This run uses the IHP SG13G2 PDK with a modified .lib file. The gates' delay, capacitance and power values were changed, so the results differ from those of the original IHP SG13G2. The other PDK files (.lef, .gds, wire RC) are unchanged.

===== config.mk =====
export PLATFORM = ihp-sg13g2
export DESIGN_NAME = spi_master_flat
export DESIGN_NICKNAME = d
export VERILOG_FILES = /design/src/rtl/spi_pkg.sv /design/src/rtl/spi_if.sv /design/src/rtl/spi_clk_div.sv /design/src/rtl/spi_master.sv /design/src/flat_wrapper.sv
export SDC_FILE = /design/constraint.sdc
export NUM_CORES = 1
export LEC_CHECK = 0
export BUFFER_PORTS_ARGS = -buffer_cell sg13g2_buf_2
export CORE_MARGIN = 20
export CORE_UTILIZATION = 35
export CTS_CLUSTER_DIAMETER = 100
export CTS_CLUSTER_SIZE = 5
export DETAILED_ROUTE_END_ITERATION = 10
export LIB_FILES = /design/modified/sg13g2_stdcell_typ_1p20V_25C.lib
export PLACE_DENSITY = 0.56
export SLEW_MARGIN = 30
export SYNTH_ARGS = -nofsm -noshare
export SYNTH_HDL_FRONTEND = slang
export SYNTH_SLANG_ARGS = --single-unit

===== constraint.sdc =====
create_clock -name CLK -period 1.2 [get_ports CLK]
set_input_delay 0.12 -clock CLK [delete_from_list [all_inputs] [get_ports CLK]]
set_output_delay 0.12 -clock CLK [all_outputs]
set_load 0.02 [all_outputs]

===== src/rtl/spi_pkg.sv =====
// Shared constants and state encoding for the SPI master and its divider.
package spi_pkg;

  localparam int DEF_CLK_DIV = 5;
  localparam int SPI_ADDR_W  = 7;
  localparam int SPI_DATA_W  = 8;
  localparam int FRAME_BITS  = 1 + SPI_ADDR_W + SPI_DATA_W;

  localparam logic RW_READ  = 1'b1;
  localparam logic RW_WRITE = 1'b0;

  typedef enum logic [2:0] {
    ST_IDLE     = 3'd0,
    ST_SETUP    = 3'd1,
    ST_SHIFT_HI = 3'd2,
    ST_SHIFT_LO = 3'd3,
    ST_GAP      = 3'd4
  } spi_state_t;

endpackage


===== src/rtl/spi_if.sv =====
// Host request/response signals plus the four-wire serial bus of the SPI master.
interface spi_if import spi_pkg::*; #(
  parameter int ADDR_W = SPI_ADDR_W,
  parameter int DATA_W = SPI_DATA_W
);

  // Handshake: a request is taken on any rising CLK edge where start=1 and
  // busy=0; busy then stays high until the frame and its gap finish, and done
  // pulses for exactly one cycle when the frame ends. start while busy is dropped.
  logic              start;
  logic              rw;
  logic [ADDR_W-1:0] addr;
  logic [DATA_W-1:0] wdata;
  logic              busy;
  logic              done;
  logic [DATA_W-1:0] rdata;
  logic              CS;
  logic              SCLK;
  logic              MOSI;
  logic              MISO;

  modport master (
    input  start, rw, addr, wdata, MISO,
    output busy, done, rdata, CS, SCLK, MOSI
  );

  modport slave (
    output start, rw, addr, wdata, MISO,
    input  busy, done, rdata, CS, SCLK, MOSI
  );

endinterface


===== src/rtl/spi_clk_div.sv =====
// Half-period counter: ticks every CLK_DIV cycles while running, and splits the
// tick into rise/fall strobes according to the current SCLK level.
module spi_clk_div import spi_pkg::*; #(
  parameter int CLK_DIV = DEF_CLK_DIV
) (
  input  logic CLK,
  input  logic RESET,
  input  logic run,
  input  logic level,
  output logic tick,
  output logic rise,
  output logic fall
);

  localparam int CW = $clog2(CLK_DIV);

  logic [CW-1:0] cnt;

  always_ff @(posedge CLK) begin
    if (RESET || !run || tick) begin
      cnt <= '0;
    end else begin
      cnt <= cnt + 1'b1;
    end
  end

  assign tick = run && (cnt == CW'(CLK_DIV - 1));
  assign rise = tick && !level;
  assign fall = tick && level;

endmodule


===== src/rtl/spi_master.sv =====
// Mode-0, MSB-first SPI master: one {rw, addr, data} frame per accepted request,
// with registered CS/SCLK/MOSI and read data captured from the last DATA_W bits.
module spi_master import spi_pkg::*; #(
  parameter int CLK_DIV = DEF_CLK_DIV,
  parameter int ADDR_W  = SPI_ADDR_W,
  parameter int DATA_W  = SPI_DATA_W
) (
  input  logic       CLK,
  input  logic       RESET,
  spi_if.master      bus,
  output spi_state_t fsm_state
);

  localparam int FW = 1 + ADDR_W + DATA_W;
  localparam int BW = $clog2(FW);

  spi_state_t        state;
  spi_state_t        state_nx;
  logic              tick;
  logic              rise;
  logic              fall;
  logic              accept;
  logic              sample;
  logic              shift;
  logic              frame_end;
  logic [FW-1:0]     frame;
  logic [FW-1:0]     tx_sh;
  logic [DATA_W-1:0] rx_sh;
  logic [BW-1:0]     bit_cnt;
  logic              hold;
  logic              rw_q;
  logic              cs_q;
  logic              sclk_q;
  logic              mosi_q;
  logic              busy_q;
  logic              done_q;
  logic [DATA_W-1:0] rdata_q;

  spi_clk_div #(.CLK_DIV(CLK_DIV)) u_div (
    .CLK   (CLK),
    .RESET (RESET),
    .run   (state != ST_IDLE),
    .level (state == ST_SHIFT_HI),
    .tick  (tick),
    .rise  (rise),
    .fall  (fall)
  );

  // Reads send a zero data field; the slave drives its answer during those bits.
  assign frame = {bus.rw, bus.addr, (bus.rw == RW_READ) ? {DATA_W{1'b0}} : bus.wdata};

  always_comb begin
    state_nx  = state;
    accept    = 1'b0;
    sample    = 1'b0;
    shift     = 1'b0;
    frame_end = 1'b0;
    case (state)
      ST_IDLE: begin
        if (bus.start) begin
          state_nx = ST_SETUP;
          accept   = 1'b1;
        end
      end
      ST_SETUP: begin
        if (rise) begin
          state_nx = ST_SHIFT_HI;
          sample   = 1'b1;
        end
      end
      ST_SHIFT_HI: begin
        if (fall) begin
          state_nx = ST_SHIFT_LO;
          shift    = 1'b1;
        end
      end
      ST_SHIFT_LO: begin
        // After the last bit this low phase is the CS hold time.
        if (rise) begin
          if (hold) begin
            state_nx  = ST_GAP;
            frame_end = 1'b1;
          end else begin
            state_nx = ST_SHIFT_HI;
            sample   = 1'b1;
          end
        end
      end
      ST_GAP: begin
        if (tick) begin
          state_nx = ST_IDLE;
        end
      end
      default: state_nx = ST_IDLE;
    endcase
  end

  always_ff @(posedge CLK) begin
    if (RESET) begin
      state   <= ST_IDLE;
      tx_sh   <= '0;
      rx_sh   <= '0;
      bit_cnt <= '0;
      hold    <= 1'b0;
      rw_q    <= RW_WRITE;
      cs_q    <= 1'b1;
      sclk_q  <= 1'b0;
      mosi_q  <= 1'b0;
      busy_q  <= 1'b0;
      done_q  <= 1'b0;
      rdata_q <= '0;
    end else begin
      state  <= state_nx;
      cs_q   <= (state_nx == ST_IDLE) || (state_nx == ST_GAP);
      sclk_q <= (state_nx == ST_SHIFT_HI);
      busy_q <= (state_nx != ST_IDLE);
      done_q <= frame_end;
      if (accept) begin
        tx_sh   <= frame;
        rw_q    <= bus.rw;
        mosi_q  <= frame[FW-1];
        bit_cnt <= '0;
        hold    <= 1'b0;
      end
      if (sample) begin
        rx_sh <= {rx_sh[DATA_W-2:0], bus.MISO};
      end
      if (shift) begin
        if (bit_cnt == BW'(FW - 1)) begin
          hold   <= 1'b1;
          mosi_q <= 1'b0;
        end else begin
          tx_sh   <= tx_sh << 1;
          mosi_q  <= tx_sh[FW-2];
          bit_cnt <= bit_cnt + 1'b1;
        end
      end
      if (frame_end) begin
        hold <= 1'b0;
        if (rw_q == RW_READ) begin
          rdata_q <= rx_sh;
        end
      end
    end
  end

  assign bus.CS    = cs_q;
  assign bus.SCLK  = sclk_q;
  assign bus.MOSI  = mosi_q;
  assign bus.busy  = busy_q;
  assign bus.done  = done_q;
  assign bus.rdata = rdata_q;
  assign fsm_state = state;

endmodule


===== src/flat_wrapper.sv =====
// flat-port wrapper written by rule: the top's interface ports become plain ports
module spi_master_flat import spi_pkg::*;
#(
  parameter int CLK_DIV = DEF_CLK_DIV,
  parameter int ADDR_W  = SPI_ADDR_W,
  parameter int DATA_W  = SPI_DATA_W
)
  (CLK, RESET, fsm_state, bus_start, bus_rw, bus_addr, bus_wdata, bus_MISO, bus_busy, bus_done, bus_rdata, bus_CS, bus_SCLK, bus_MOSI);
  spi_if #(.ADDR_W(ADDR_W), .DATA_W(DATA_W)) bus_i ();
  input  logic CLK;
  input  logic RESET;
  output spi_state_t fsm_state;
  input wire logic [$bits(bus_i.start)-1:0] bus_start;
  input wire logic [$bits(bus_i.rw)-1:0] bus_rw;
  input wire logic [$bits(bus_i.addr)-1:0] bus_addr;
  input wire logic [$bits(bus_i.wdata)-1:0] bus_wdata;
  input wire logic [$bits(bus_i.MISO)-1:0] bus_MISO;
  output wire logic [$bits(bus_i.busy)-1:0] bus_busy;
  output wire logic [$bits(bus_i.done)-1:0] bus_done;
  output wire logic [$bits(bus_i.rdata)-1:0] bus_rdata;
  output wire logic [$bits(bus_i.CS)-1:0] bus_CS;
  output wire logic [$bits(bus_i.SCLK)-1:0] bus_SCLK;
  output wire logic [$bits(bus_i.MOSI)-1:0] bus_MOSI;
  assign bus_i.start = bus_start;
  assign bus_i.rw = bus_rw;
  assign bus_i.addr = bus_addr;
  assign bus_i.wdata = bus_wdata;
  assign bus_i.MISO = bus_MISO;
  assign bus_busy = bus_i.busy;
  assign bus_done = bus_i.done;
  assign bus_rdata = bus_i.rdata;
  assign bus_CS = bus_i.CS;
  assign bus_SCLK = bus_i.SCLK;
  assign bus_MOSI = bus_i.MOSI;
  spi_master #(.CLK_DIV(CLK_DIV), .ADDR_W(ADDR_W), .DATA_W(DATA_W)) u_core (.CLK(CLK), .RESET(RESET), .bus(bus_i), .fsm_state(fsm_state));
endmodule

===== ihp-sg13g2_excerpts/config.mk =====
# Excerpt of ihp-sg13g2/config.mk
# A value set with ?= is a default, which the design's own settings replace.
export DONT_USE_CELLS += \
sg13g2_lgcp_1 \
sg13g2_sighold \
sg13g2_slgcp_1 \
sg13g2_dfrbp_2
export IO_PLACER_V ?= Metal2
export IO_PLACER_H ?= Metal3
export MIN_ROUTING_LAYER    ?= Metal2
export MAX_ROUTING_LAYER    ?= Metal5

===== ihp-sg13g2_excerpts/tech.lef =====
# Excerpt of ihp-sg13g2/lef/sg13g2_tech.lef
LAYER Metal2
  TYPE ROUTING ;
  DIRECTION VERTICAL ;
  PITCH 0.48 ;
  WIDTH 0.20 ;
END Metal2
LAYER Metal3
  TYPE ROUTING ;
  DIRECTION HORIZONTAL ;
  PITCH 0.42 ;
  WIDTH 0.20 ;
END Metal3
LAYER Metal4
  TYPE ROUTING ;
  DIRECTION VERTICAL ;
  PITCH 0.48 ;
  WIDTH 0.20 ;
END Metal4
LAYER Metal5
  TYPE ROUTING ;
  DIRECTION HORIZONTAL ;
  PITCH 0.42 ;
  WIDTH 0.20 ;
END Metal5
# Excerpt of ihp-sg13g2/lef/sg13g2_stdcell.lef
SITE CoreSite
  CLASS CORE ;
  SIZE 0.48 BY 3.78 ;
END CoreSite

===== ihp-sg13g2_excerpts/setRC.tcl =====
# Excerpt of ihp-sg13g2/setRC.tcl
# kohm/um and pF/um, for estimates until the routed wires are extracted.
set_layer_rc -layer Metal2 -resistance 2.53519E-03 -capacitance 1.69121E-04
set_layer_rc -layer Metal3 -resistance 1.54329E-03 -capacitance 1.82832E-04
set_layer_rc -layer Metal4 -resistance 6.31424E-04 -capacitance 1.66454E-04
set_layer_rc -layer Metal5 -resistance 6.84051E-04 -capacitance 8.57431E-05
set_wire_rc -signal -resistance 2.07259E-03 -capacitance 1.73072E-04
set_wire_rc -clock -resistance 2.48603E-03 -capacitance 1.44812E-04

===== ihp-sg13g2_excerpts/modified/cells.lib =====
/* modified .lib: these are not the original PDK's values */
/* An excerpt, not the whole library; the values are the modified ones that the flow read. It holds,
   for a selection of cell families, the type with the most instances after synthesis. It also
   covers part of the worst setup path after synthesis. Delay tables are given for some arcs of that
   path, cut to the rows and columns near its slews and loads. Further tables are examples, with
   their first few index points only. Everything else is left out. */
/* /design/modified/sg13g2_stdcell_typ_1p20V_25C.lib (modified) */
library (sg13g2_stdcell_typ_1p20V_25C) {
  delay_model : table_lookup;
  capacitive_load_unit (1,pf);
  leakage_power_unit : "1pW";
  time_unit : "1ns";
  voltage_unit : "1V";
  nom_voltage : 1.2;
  power_lut_template (POWER_7x7ds1) {
    variable_1 : input_transition_time;
    variable_2 : total_output_net_capacitance;
  }
  lu_table_template (TIMING_DELAY_7x7ds1) {
    variable_1 : input_net_transition;
    variable_2 : total_output_net_capacitance;
  }
  power_lut_template (passive_POWER_7x1ds1) {
    variable_1 : input_transition_time;
  }
  cell (sg13g2_a21oi_1) {
    area : 9.072;
    cell_leakage_power : 160.268;
    pin (Y) {
      direction : "output";
      function : "!((A1*A2)+B1)";
      timing () {
        related_pin : "A2";
        timing_sense : negative_unate;
        timing_type : combinational;
        cell_fall (TIMING_DELAY_7x7ds1) {
          index_1 ("0.0186, 0.0966");
          index_2 ("0.001, 0.0234");
          values ( \
            "0.0432891, 0.136861", \
            "0.0717999, 0.173827" \
          );
        }
      }
      internal_power () {
        related_pin : "B1";
        rise_power (POWER_7x7ds1) {
          index_1 ("0.0186, 0.0966, 0.174");
          index_2 ("0.001, 0.0234, 0.039");
          values ( \
            "0.00229297, 0.00275047, 0.00270826", \
            "0.00223219, 0.00249601, 0.00254512", \
            "0.00238965, 0.00241774, 0.00247858" \
          );
        }
      }
    }
    pin (A1) {
      direction : "input";
      capacitance : 0.00418935;
    }
    pin (A2) {
      direction : "input";
      capacitance : 0.00423879;
    }
    pin (B1) {
      direction : "input";
      capacitance : 0.00400082;
    }
  }
  cell (sg13g2_and2_1) {
    area : 9.072;
    cell_leakage_power : 134.858;
    pin (X) {
      direction : "output";
      function : "(A*B)";
      timing () {
        related_pin : "A";
        timing_sense : positive_unate;
        timing_type : combinational;
        cell_rise (TIMING_DELAY_7x7ds1) {
          index_1 ("0.0186, 0.0966, 0.174");
          index_2 ("0.001, 0.0234, 0.039");
          values ( \
            "0.0397785, 0.0810492, 0.107271", \
            "0.0590923, 0.100947, 0.127123", \
            "0.0717666, 0.114117, 0.140429" \
          );
        }
      }
    }
    pin (A) {
      direction : "input";
      capacitance : 0.00272054;
    }
    pin (B) {
      direction : "input";
      capacitance : 0.00271365;
    }
  }
  cell (sg13g2_buf_1) {
    area : 7.2576;
    cell_leakage_power : 165.475;
    pin (X) {
      direction : "output";
      function : "A";
    }
    pin (A) {
      direction : "input";
      capacitance : 0.00291977;
    }
  }
  cell (sg13g2_buf_8) {
    area : 23.5872;
    pin (X) {
      direction : "output";
      function : "A";
      timing () {
        related_pin : "A";
        timing_sense : positive_unate;
        timing_type : combinational;
        cell_rise (TIMING_DELAY_7x7ds1) {
          index_1 ("0.0966, 0.174, 0.3294");
          index_2 ("0.001, 0.1872");
          values ( \
            "0.0683853, 0.122417", \
            "0.0863415, 0.141807", \
            "0.112306, 0.17103" \
          );
        }
      }
    }
    pin (A) {
      direction : "input";
      capacitance : 0.0110499;
    }
  }
  cell (sg13g2_dfrbpq_1) {
    area : 48.9888;
    cell_leakage_power : 622.83;
    pin (Q) {
      direction : "output";
      function : "IQ";
      timing () {
        related_pin : "CLK";
        timing_sense : non_unate;
        timing_type : rising_edge;
        cell_rise (TIMING_DELAY_7x7ds1) {
          index_1 ("0.0186, 0.0966");
          index_2 ("0.0234, 0.039, 0.0648");
          values ( \
            "0.166167, 0.198654, 0.252556", \
            "0.194776, 0.227351, 0.280984" \
          );
        }
      }
    }
    pin (CLK) {
      direction : "input";
      capacitance : 0.00307434;
      internal_power () {
        rise_power (passive_POWER_7x1ds1) {
          index_1 ("0.0186, 0.0966, 0.174");
          values ( \
            "0.00806416, 0.00778216, 0.00780144" \
          );
        }
      }
    }
    pin (D) {
      direction : "input";
      capacitance : 0.00157578;
    }
    pin (RESET_B) {
      direction : "input";
      capacitance : 0.00564619;
    }
    ff (IQ,IQN) {
      clear : "RESET_B'";
      clocked_on : "CLK";
      next_state : "D";
    }
  }
  cell (sg13g2_inv_1) {
    area : 5.4432;
    cell_leakage_power : 66.7834;
    pin (Y) {
      direction : "output";
      function : "!(A)";
      timing () {
        related_pin : "A";
        timing_sense : negative_unate;
        timing_type : combinational;
        cell_rise (TIMING_DELAY_7x7ds1) {
          index_1 ("0.0186, 0.0966");
          index_2 ("0.001, 0.0234");
          values ( \
            "0.0141896, 0.0585789", \
            "0.027485, 0.0878915" \
          );
        }
      }
    }
    pin (A) {
      direction : "input";
      capacitance : 0.00301082;
    }
  }
  cell (sg13g2_mux2_1) {
    area : 18.144;
    cell_leakage_power : 270.973;
    pin (X) {
      direction : "output";
      function : "(!S*A0)+(S*A1)";
      timing () {
        related_pin : "A0";
        timing_sense : positive_unate;
        timing_type : combinational;
        cell_rise (TIMING_DELAY_7x7ds1) {
          index_1 ("0.0186, 0.0966");
          index_2 ("0.001, 0.0234, 0.039");
          values ( \
            "0.0590995, 0.111927, 0.145133", \
            "0.0856657, 0.138743, 0.172021" \
          );
        }
      }
    }
    pin (A0) {
      direction : "input";
      capacitance : 0.0035591;
    }
    pin (A1) {
      direction : "input";
      capacitance : 0.0036923;
    }
    pin (S) {
      direction : "input";
      capacitance : 0.0064644;
    }
  }
  cell (sg13g2_nand2_1) {
    area : 7.2576;
    cell_leakage_power : 114.556;
    pin (Y) {
      direction : "output";
      function : "!(A*B)";
      internal_power () {
        related_pin : "B";
        rise_power (POWER_7x7ds1) {
          index_1 ("0.0186, 0.0966, 0.174");
          index_2 ("0.001, 0.0234");
          values ( \
            "0.00163043, 0.00175375", \
            "0.00150292, 0.00163996", \
            "0.00160016, 0.00158842" \
          );
        }
      }
    }
    pin (A) {
      direction : "input";
      capacitance : 0.00415574;
    }
    pin (B) {
      direction : "input";
      capacitance : 0.00428849;
    }
  }
  cell (sg13g2_nand2b_1) {
    area : 9.072;
    pin (Y) {
      direction : "output";
      function : "!(!A_N*B)";
      timing () {
        related_pin : "A_N";
        timing_sense : positive_unate;
        timing_type : combinational;
        cell_rise (TIMING_DELAY_7x7ds1) {
          index_1 ("0.0186, 0.0966, 0.174");
          index_2 ("0.001, 0.0234");
          values ( \
            "0.0317748, 0.0717134", \
            "0.0521191, 0.0924058", \
            "0.0649498, 0.105605" \
          );
        }
      }
    }
    pin (A_N) {
      direction : "input";
      capacitance : 0.00322874;
    }
    pin (B) {
      direction : "input";
      capacitance : 0.00435653;
    }
  }
  cell (sg13g2_nand3_1) {
    area : 9.072;
    pin (Y) {
      direction : "output";
      function : "!(A*B*C)";
      timing () {
        related_pin : "A";
        timing_sense : negative_unate;
        timing_type : combinational;
        cell_fall (TIMING_DELAY_7x7ds1) {
          index_1 ("0.0186, 0.0966, 0.174");
          index_2 ("0.001, 0.0234");
          values ( \
            "0.0267971, 0.109948", \
            "0.0423466, 0.132419", \
            "0.0522363, 0.153921" \
          );
        }
      }
    }
    pin (A) {
      direction : "input";
      capacitance : 0.00414687;
    }
    pin (B) {
      direction : "input";
      capacitance : 0.00433367;
    }
    pin (C) {
      direction : "input";
      capacitance : 0.00429;
    }
  }
  cell (sg13g2_nor2b_1) {
    area : 9.072;
    cell_leakage_power : 147.192;
    pin (Y) {
      direction : "output";
      function : "!(A+!B_N)";
    }
    pin (A) {
      direction : "input";
      capacitance : 0.00330353;
    }
    pin (B_N) {
      direction : "input";
      capacitance : 0.0025605;
    }
  }
  cell (sg13g2_nor4_2) {
    area : 21.7728;
    pin (Y) {
      direction : "output";
      function : "!(A+B+C+D)";
      timing () {
        related_pin : "C";
        timing_sense : negative_unate;
        timing_type : combinational;
        cell_rise (TIMING_DELAY_7x7ds1) {
          index_1 ("0.0186, 0.0966");
          index_2 ("0.001, 0.0468, 0.078");
          values ( \
            "0.0805108, 0.322525, 0.484834", \
            "0.101345, 0.345514, 0.508314" \
          );
        }
      }
    }
    pin (A) {
      direction : "input";
      capacitance : 0.00650753;
    }
    pin (B) {
      direction : "input";
      capacitance : 0.00646039;
    }
    pin (C) {
      direction : "input";
      capacitance : 0.00640943;
    }
    pin (D) {
      direction : "input";
      capacitance : 0.00625339;
    }
  }
  cell (sg13g2_o21ai_1) {
    area : 9.072;
    cell_leakage_power : 106.378;
    pin (Y) {
      direction : "output";
      function : "!((A1+A2)*B1)";
      timing () {
        related_pin : "A1";
        timing_sense : negative_unate;
        timing_type : combinational;
        cell_rise (TIMING_DELAY_7x7ds1) {
          index_1 ("0.0186, 0.0966");
          index_2 ("0.001, 0.0234");
          values ( \
            "0.0588205, 0.196792", \
            "0.0839065, 0.225308" \
          );
        }
      }
    }
    pin (A1) {
      direction : "input";
      capacitance : 0.00414701;
    }
    pin (A2) {
      direction : "input";
      capacitance : 0.00410894;
    }
    pin (B1) {
      direction : "input";
      capacitance : 0.00394784;
    }
  }
  cell (sg13g2_or2_1) {
    area : 9.072;
    cell_leakage_power : 155.108;
    pin (X) {
      direction : "output";
      function : "(A+B)";
      timing () {
        related_pin : "A";
        timing_sense : positive_unate;
        timing_type : combinational;
        cell_rise (TIMING_DELAY_7x7ds1) {
          index_1 ("0.0186, 0.0966, 0.174");
          index_2 ("0.001, 0.0234, 0.039");
          values ( \
            "0.0366384, 0.0795216, 0.107753", \
            "0.0607948, 0.104018, 0.132284", \
            "0.0763731, 0.120162, 0.148401" \
          );
        }
      }
    }
    pin (A) {
      direction : "input";
      capacitance : 0.00316;
    }
    pin (B) {
      direction : "input";
      capacitance : 0.00294031;
    }
  }
  cell (sg13g2_tiehi) {
    area : 7.2576;
    cell_leakage_power : 81.2925;
    pin (L_HI) {
      direction : "output";
      function : "1";
    }
  }
  cell (sg13g2_xnor2_1) {
    area : 14.5152;
    cell_leakage_power : 185.029;
    pin (Y) {
      direction : "output";
      function : "!(A^B)";
      timing () {
        related_pin : "A";
        timing_sense : non_unate;
        timing_type : combinational;
        cell_rise (TIMING_DELAY_7x7ds1) {
          index_1 ("0.0186, 0.0966");
          index_2 ("0.001, 0.0234, 0.039");
          values ( \
            "0.0592917, 0.203192, 0.301218", \
            "0.0893122, 0.238255, 0.336678" \
          );
        }
      }
    }
    pin (A) {
      direction : "input";
      capacitance : 0.00607153;
    }
    pin (B) {
      direction : "input";
      capacitance : 0.00549537;
    }
  }
}

(results with the modified .lib)
### Word-level counts from Yosys, hierarchy flattened

Index checks and enable logic that the tools add are counted.
W data, S select, Z words.

* add/sub/neg operators: 2
* mux-type cells: 31
* reductions and logical operators: 15
* eq/ne operators: 8

Operator list (count)
* $mux W16: 3
* $mux W3: 6
* $mux W1: 16
* $pmux W3 S5: 1
* $mux W4: 3
* $eq A3 B2 Y1 const B: 3
* $eq A3 B3 Y1 const B: 3
* $mux W8: 1
* $logic_not A3 Y1: 2
* $reduce_bool A3 Y1: 2
* $add A4 B1 Y4 const B: 1
* $eq A4 B4 Y1 const B: 1
* $add A3 B1 Y3 const B: 1
* $eq A3 B1 Y1 const B: 1
* $logic_and A1 B1 Y1: 3
* $logic_or A1 B1 Y1: 3
* $logic_not A1 Y1: 2
* $pmux W1 S2: 1
* $reduce_and A2 Y1: 1
* $reduce_bool A2 Y1: 1
* $reduce_or A2 Y1: 1

* logic and storage cells: 69
* bits in registers: 49
* output and inout port bits: 16

### Logic depth before layout (Yosys ltp)

* depth in word-level cells: 7
* depth in mapped cells: 7
* gate-level depth less buffers: 4

### Hierarchy

From an unflattened synthesis, not the netlist that was laid out.

* cells, all modules: 248
* area, all modules: 4178.3 um^2

By module, submodules not included
* spi_master: area each 3888.0 um^2, times used 1, sequential area each 2204.5 um^2, cells an instance 231
* spi_clk_div: area each 290.3 um^2, times used 1, sequential area each 147.0 um^2, cells an instance 17

### Worst setup path before layout

Ideal clock, no wire load.

* path type: register to register
* from: reg u_core.state[1] (netlist: u_core.fsm_state[1])
* to: reg u_core.rdata_q[5] (netlist: u_core.bus.rdata[5])
* arrival: 0.798 ns
* setup slack: 0.308 ns
* stages on the path, launching flop included: 7
* required time: 1.106 ns
* cell sequence: dfrbpq_1 -> buf_8 -> nand3_1 -> nor4_2 -> buf_8 -> nand2b_1 -> a21oi_1

* cells in the longest elaborated chain, start to end: 6
* elaborated cells between the ends (all ways): 9
* classes of those cells: 2 x eq/ne; 2 x mux; 5 x reduce/logical

RTL lines
* start: declaration: RTL line spi_master.sv:17 `spi_state_t state;`
* start signal: assignment: RTL line spi_master.sv:113 `state <= state_nx;`
* $eq A3 B2 Y1 or $reduce_bool A3 Y1 (tied branches): RTL line spi_master.sv:43, spi_master.sv:42
* $logic_not A1 Y1 or $logic_and A1 B1 Y1 (tied branches): RTL line spi_clk_div.sv:28, spi_clk_div.sv:27
* $logic_and A1 B1 Y1: RTL line spi_clk_div.sv:28 `assign rise = tick && !level;`
* $mux W1: RTL line spi_master.sv:79 `if (rise) begin`
* $mux W1 (*): RTL line spi_master.sv:58 `case (state)`
* $reduce_and A2 Y1 (no line) (*)
* end signal: assignment: RTL line spi_master.sv:141 `rdata_q <= rx_sh;`
* end: declaration: RTL line spi_master.sv:37 `logic [DATA_W-1:0] rdata_q;`

Mark *: on every way between the ends. The rest lies on a longest branch, timed or not.
A chain may end at the register's enable or synchronous reset.

### Worst setup path after layout

* from: reg u_core.state[1] (netlist: u_core.fsm_state[1])
* to: reg u_core.tx_sh[3]

* cells in the longest elaborated chain, start to end: 6
* elaborated cells between the ends (all ways): 11
* classes of those cells: 1 x eq/ne; 6 x mux; 4 x reduce/logical

RTL lines
* $reduce_bool A3 Y1: RTL line spi_master.sv:42 `.run (state != ST_IDLE),`
* $logic_and A1 B1 Y1: RTL line spi_clk_div.sv:27 `assign tick = run && (cnt == CW'(CLK_DIV - 1));`
* $logic_and A1 B1 Y1: RTL line spi_clk_div.sv:29 `assign fall = tick && level;`
* $mux W1: RTL line spi_master.sv:72 `if (fall) begin`
* $mux W1: RTL line spi_master.sv:58
* $mux W16 (*): RTL line spi_master.sv:128 `if (shift) begin`
* end signal: assignment: RTL line spi_master.sv:119 `tx_sh <= frame;`
* end signal: assignment: RTL line spi_master.sv:133 `tx_sh <= tx_sh << 1;`
* end: declaration: RTL line spi_master.sv:27 `logic [FW-1:0] tx_sh;`

Marks and branches as above.

### Use of the excerpt's cells after synthesis

Instances and area
* dfrbpq_1: count 48, total area 2351.5 um^2
* a21oi_1: count 28, total area 254.0 um^2
* nand2_1: count 22, total area 159.7 um^2
* inv_1: count 15, total area 81.6 um^2
* o21ai_1: count 13, total area 117.9 um^2
* nand2b_1: count 12, total area 108.9 um^2
* nor2b_1: count 10, total area 90.7 um^2
* mux2_1: count 8, total area 145.2 um^2
* and2_1: count 7, total area 63.5 um^2
* buf_1: count 7, total area 50.8 um^2
* buf_8: count 4, total area 94.3 um^2
* nand3_1: count 3, total area 27.2 um^2
* or2_1: count 3, total area 27.2 um^2
* nor4_2: count 1, total area 21.8 um^2
* xnor2_1: count 1, total area 14.5 um^2
* tiehi: count 1, total area 7.3 um^2
* types not in the excerpt (18): count 69, total area 815.9 um^2
* all cells: count 252, total area 4432.0 um^2

### Slew, load and delay along the worst setup path after synthesis

Ideal clock, no wire load.

* path type: register to register
* clock arrival at the launching flip-flop: 0.0000 ns

Arcs
* dfrbpq_1: arc CLK to Q, transitions rise to rise, input transition 0.0000 ns, fanout 3, load 0.0338 pF, cell delay 0.1810 ns, output arrival 0.1810 ns
* buf_8: arc A to X, transitions rise to rise, input transition 0.1087 ns, fanout 10, load 0.0396 pF, cell delay 0.0824 ns, output arrival 0.2635 ns
* nand3_1: arc A to Y, transitions rise to fall, input transition 0.0269 ns, fanout 3, load 0.0129 pF, cell delay 0.0730 ns, output arrival 0.3365 ns
* nor4_2: arc C to Y, transitions fall to rise, input transition 0.0791 ns, fanout 7, load 0.0309 pF, cell delay 0.2556 ns, output arrival 0.5921 ns
* buf_8: arc A to X, transitions rise to rise, input transition 0.2785 ns, fanout 10, load 0.0422 pF, cell delay 0.1166 ns, output arrival 0.7087 ns
* nand2b_1: arc A_N to Y, transitions rise to rise, input transition 0.0331 ns, fanout 1, load 0.0043 pF, cell delay 0.0414 ns, output arrival 0.7501 ns
* a21oi_1: arc A2 to Y, transitions rise to fall, input transition 0.0245 ns, fanout 1, load 0.0016 pF, cell delay 0.0479 ns, output arrival 0.7980 ns

* arrival: 0.7980 ns
* required time: 1.1056 ns
* setup slack: 0.3075 ns

(results with the modified .lib)
==> results.json <==
{
  "status": "complete, no violations",
  "grt_start_max_net_pins": 9,
  "metal4_usage": 0,
  "grt_pass1_wl_mm": 12.47,
  "yosysMostFrequentCell": "dfrbpq_1",
  "cts_buffers": 9,
  "min_period_over_period": 0.8539,
  "row_count": 29,
  "die-area_sq_um": 23270,
  "synth_top_area_frac": 0.5306,
  "yosysWarnings": 1,
  "routed_via_density": 5.662,
  "clk_pin_slew_worst_paths_ps": 40,
  "cp_cell_sequence": "nor2b_1 > and4_1 > buf_2 > buf_1 > a21o_1 > a21oi_1",
  "crit_path_start": "u_core.fsm_state[1]",
  "multi_input_area_sq_um": 1762,
  "fin_cells": 349,
  "maxSlewHeadroom": 0.8758,
  "ys_seq_elements": 48,
  "drt_iter0_drc": 101,
  "area_growth_pct": 16.66,
  "routed_wl_mm": 7.743,
  "setup-tns-final_ps": 0,
  "gr-total-overflow": 0,
  "fmax_mhz": 975.9,
  "syn_area_sq_um": 4433,
  "first_pass_iters": 4,
  "cts_sinks": 48,
  "crit_buf_inv": 2,
  "synthTopCellsByCount": "dfrbpq_1 (48), a21oi_1 (28), nand2_1 (22)",
  "busiest_layer": "Metal2",
  "synthTopCellsByArea": "dfrbpq_1 (53%), a21oi_1 (5.7%), a22oi_1 (3.9%)",
  "fin_crit_ps": 1025,
  "tap_cells": 0,
  "ant_nets": 0,
  "core_area_sq_um": 12310,
  "grt_use_metal2": 0.1172,
  "layout.area.seq_sq_um": 2351,
  "worst_path_max_delay_cell": "dfrbpq_1",
  "critical_path.startpoint_type": "register",
  "reg2reg_from": "u_core.fsm_state[1]",
  "worst_path_dominant_cell_family": "simple AND/OR/NAND/NOR gates",
  "tightest_slew_ps": 311.5,
  "finalNetCount": 371,
  "wl_per_cell_um": 22.19,
  "ctsResizeCount": 0,
  "clk_path_buf_depth": 2,
  "die_w_um": 152.5,
  "clk_latency_ps": 170,
  "dp_cells": 340,
  "h-tree-depth": 3,
  "finalSetupViolCount": 0,
  "cts_tree": "done",
  "drv_fanout": 0,
  "grt_util_metal3": 0.07385,
  "r2r_end": "u_core.tx_sh[3]",
  "max_cap_viol_count": 0,
  "yosysUniqueCellTypes": 34,
  "critical-path-max-stage-delay_ps": 200,
  "maxSlewViolCount": 0,
  "hold_viol": 0,
  "cp-end-kind": "register",
  "drc": 0,
  "worst-endpoint-arrival_ps": 1100,
  "io_pins": 36,
  "hold_buffers": 0,
  "avgSynthCellArea_sq_um": 17.59,
  "start_util": 0.3600,
  "worstPathMaxFanout": 8,
  "vias": 1976,
  "root_buffer": "buf_4",
  "worstRegToRegCells": 6,
  "postCtsSetupBuffers": 0,
  "min_from": "bus_addr[2]",
  "antenna_found_initial": 0,
  "grt_usage": 0.04646,
  "first_global_vias": 2047,
  "vdd_ir_drop_max_uv": 5000,
  "dp_hpwl_mm": 5.965,
  "synth_flop_cell": "dfrbpq_1",
  "rrSetupSlack_ps": 180,
  "p_leak_nw": 639.9,
  "min_path_type": "primary input to register",
  "p_per_area_nw_per_um2": 454.2,
  "crit_type": "register to register",
  "rsz0062_at_grt": "false",
  "antenna_cells": 0,
  "drive_gt1_frac": 0.1576,
  "die_h_um": 152.5,
  "hold_end": "u_core.tx_sh[10]",
  "synth_seq_area_share": 0.5306,
  "yosysTopAreaCell": "dfrbpq_1",
  "gp_congestion": 0.4827,
  "numPortBuffers": 35,
  "holdPathStages": 3,
  "synthCells": 252,
  "finalClockSkew_ps": 5.416,
  "fillers": 784,
  "required_ps": 1280
}
[worst register-to-register path, stage delays in order, from the launching register on]
cell and delay (ps):
dfrbpq_1 200, nor2b_1 170, and4_1 130, buf_2 100, buf_1 140, a21o_1 140, a21oi_1 60
[through the flow]
step	worst slack (ps)	cell area [sq um]	power (W)	utilization	hold WS (ps)
final	175.3	5171	0.002348	0.4200	88.60
after global routing	84.22	5171	0.002451	0.4200	85.04
after CTS	165.0	5171	0.002374	0.4200	76.16
after detailed placement	171.2	5040	0.001790	0.4094	231.6
after global placement	209.2	5040	0.001791	0.4094	228.7
after floorplan	307.5	4774	0.001744	-	213.2
[state kept, by name (all words and copies together), names as in the netlist, 3 cells and up]
| signal | count |
|---|---|
| u_core.bit_cnt | 4 |
| u_core.bus.rdata | 8 |
| u_core.fsm_state | 3 |
| u_core.rx_sh | 8 |
| u_core.tx_sh | 15 |
| u_core.u_div.cnt | 3 |
[cell type report]
cell class / instances / share of cell area
Sequential cell: 48 / 0.4547
Multi-Input combinational cell: 170 / 0.3407
Timing Repair Buffer: 59 / 0.09614
Tie cell: 48 / 0.06737
Clock buffer: 9 / 0.02526
Inverter: 15 / 0.01579
[power by group]
part | switching (W) | internal (W)
registers | 0.0000159 | 0.00161
logic | 0.000105 | 0.0000454
clock network | 0.000379 | 0.000194
[cell usage in the layout, fill, tap and decap left out, types with 6 or more instances in the layout]
| cell type | synthesis | routed |
|---|---|---|
| mux2_1 | 8 | 8 |
| a21o_1 | 6 | 6 |
| inv_1 | 15 | 15 |
| o21ai_1 | 13 | 13 |
| buf_4 | 4 | 9 |
| nor2b_1 | 10 | 10 |
| buf_2 | 3 | 38 |
| a221oi_1 | 10 | 10 |
| a22oi_1 | 16 | 16 |
| and2_1 | 7 | 7 |
| nor3_1 | 6 | 6 |
| buf_1 | 7 | 21 |
| dfrbpq_1 | 48 | 48 |
| a21oi_1 | 28 | 28 |
| tiehi | 1 | 48 |
| nand2_1 | 22 | 22 |
| nand2b_1 | 12 | 12 |
[how the worst max path moves through the flow]
stage / endpoint / slack, ps / depth (start not counted)
3_5_place_dp: u_core.tx_sh[2] / 170 / 6
5_1_grt: u_core.tx_sh[3] / 80 / 6
3_3_place_gp: u_core.tx_sh[2] / 210 / 6
4_1_cts: u_core.tx_sh[2] / 160 / 6
2_1_floorplan: u_core.bus.rdata[5] / 310 / 6
6_report: u_core.tx_sh[3] / 180 / 6
[logic make-up (layout without fill, tap and decap cells)]
| group | count (synthesis) | count (layout) | synth area share |
|---|---|---|---|
| flops | 48 | 48 | 0.5306 |
| other cells | 1 | 48 | 0.001638 |
| xor+xnor | 1 | 1 | 0.003275 |
| simple gates | 88 | 88 | 0.1883 |
| mux | 8 | 8 | 0.03275 |
| compound gates | 73 | 73 | 0.1730 |
| buf+inv | 33 | 83 | 0.07041 |
[routing by layer]
metal / wire (um) / up-vias
Metal1: - / 1075
Metal2: 4209 / 874
Metal3: 3448 / 27
Metal4: 84 / 0
Metal5: 0 / -
Note: power is estimated with default switching activity, not from simulation.
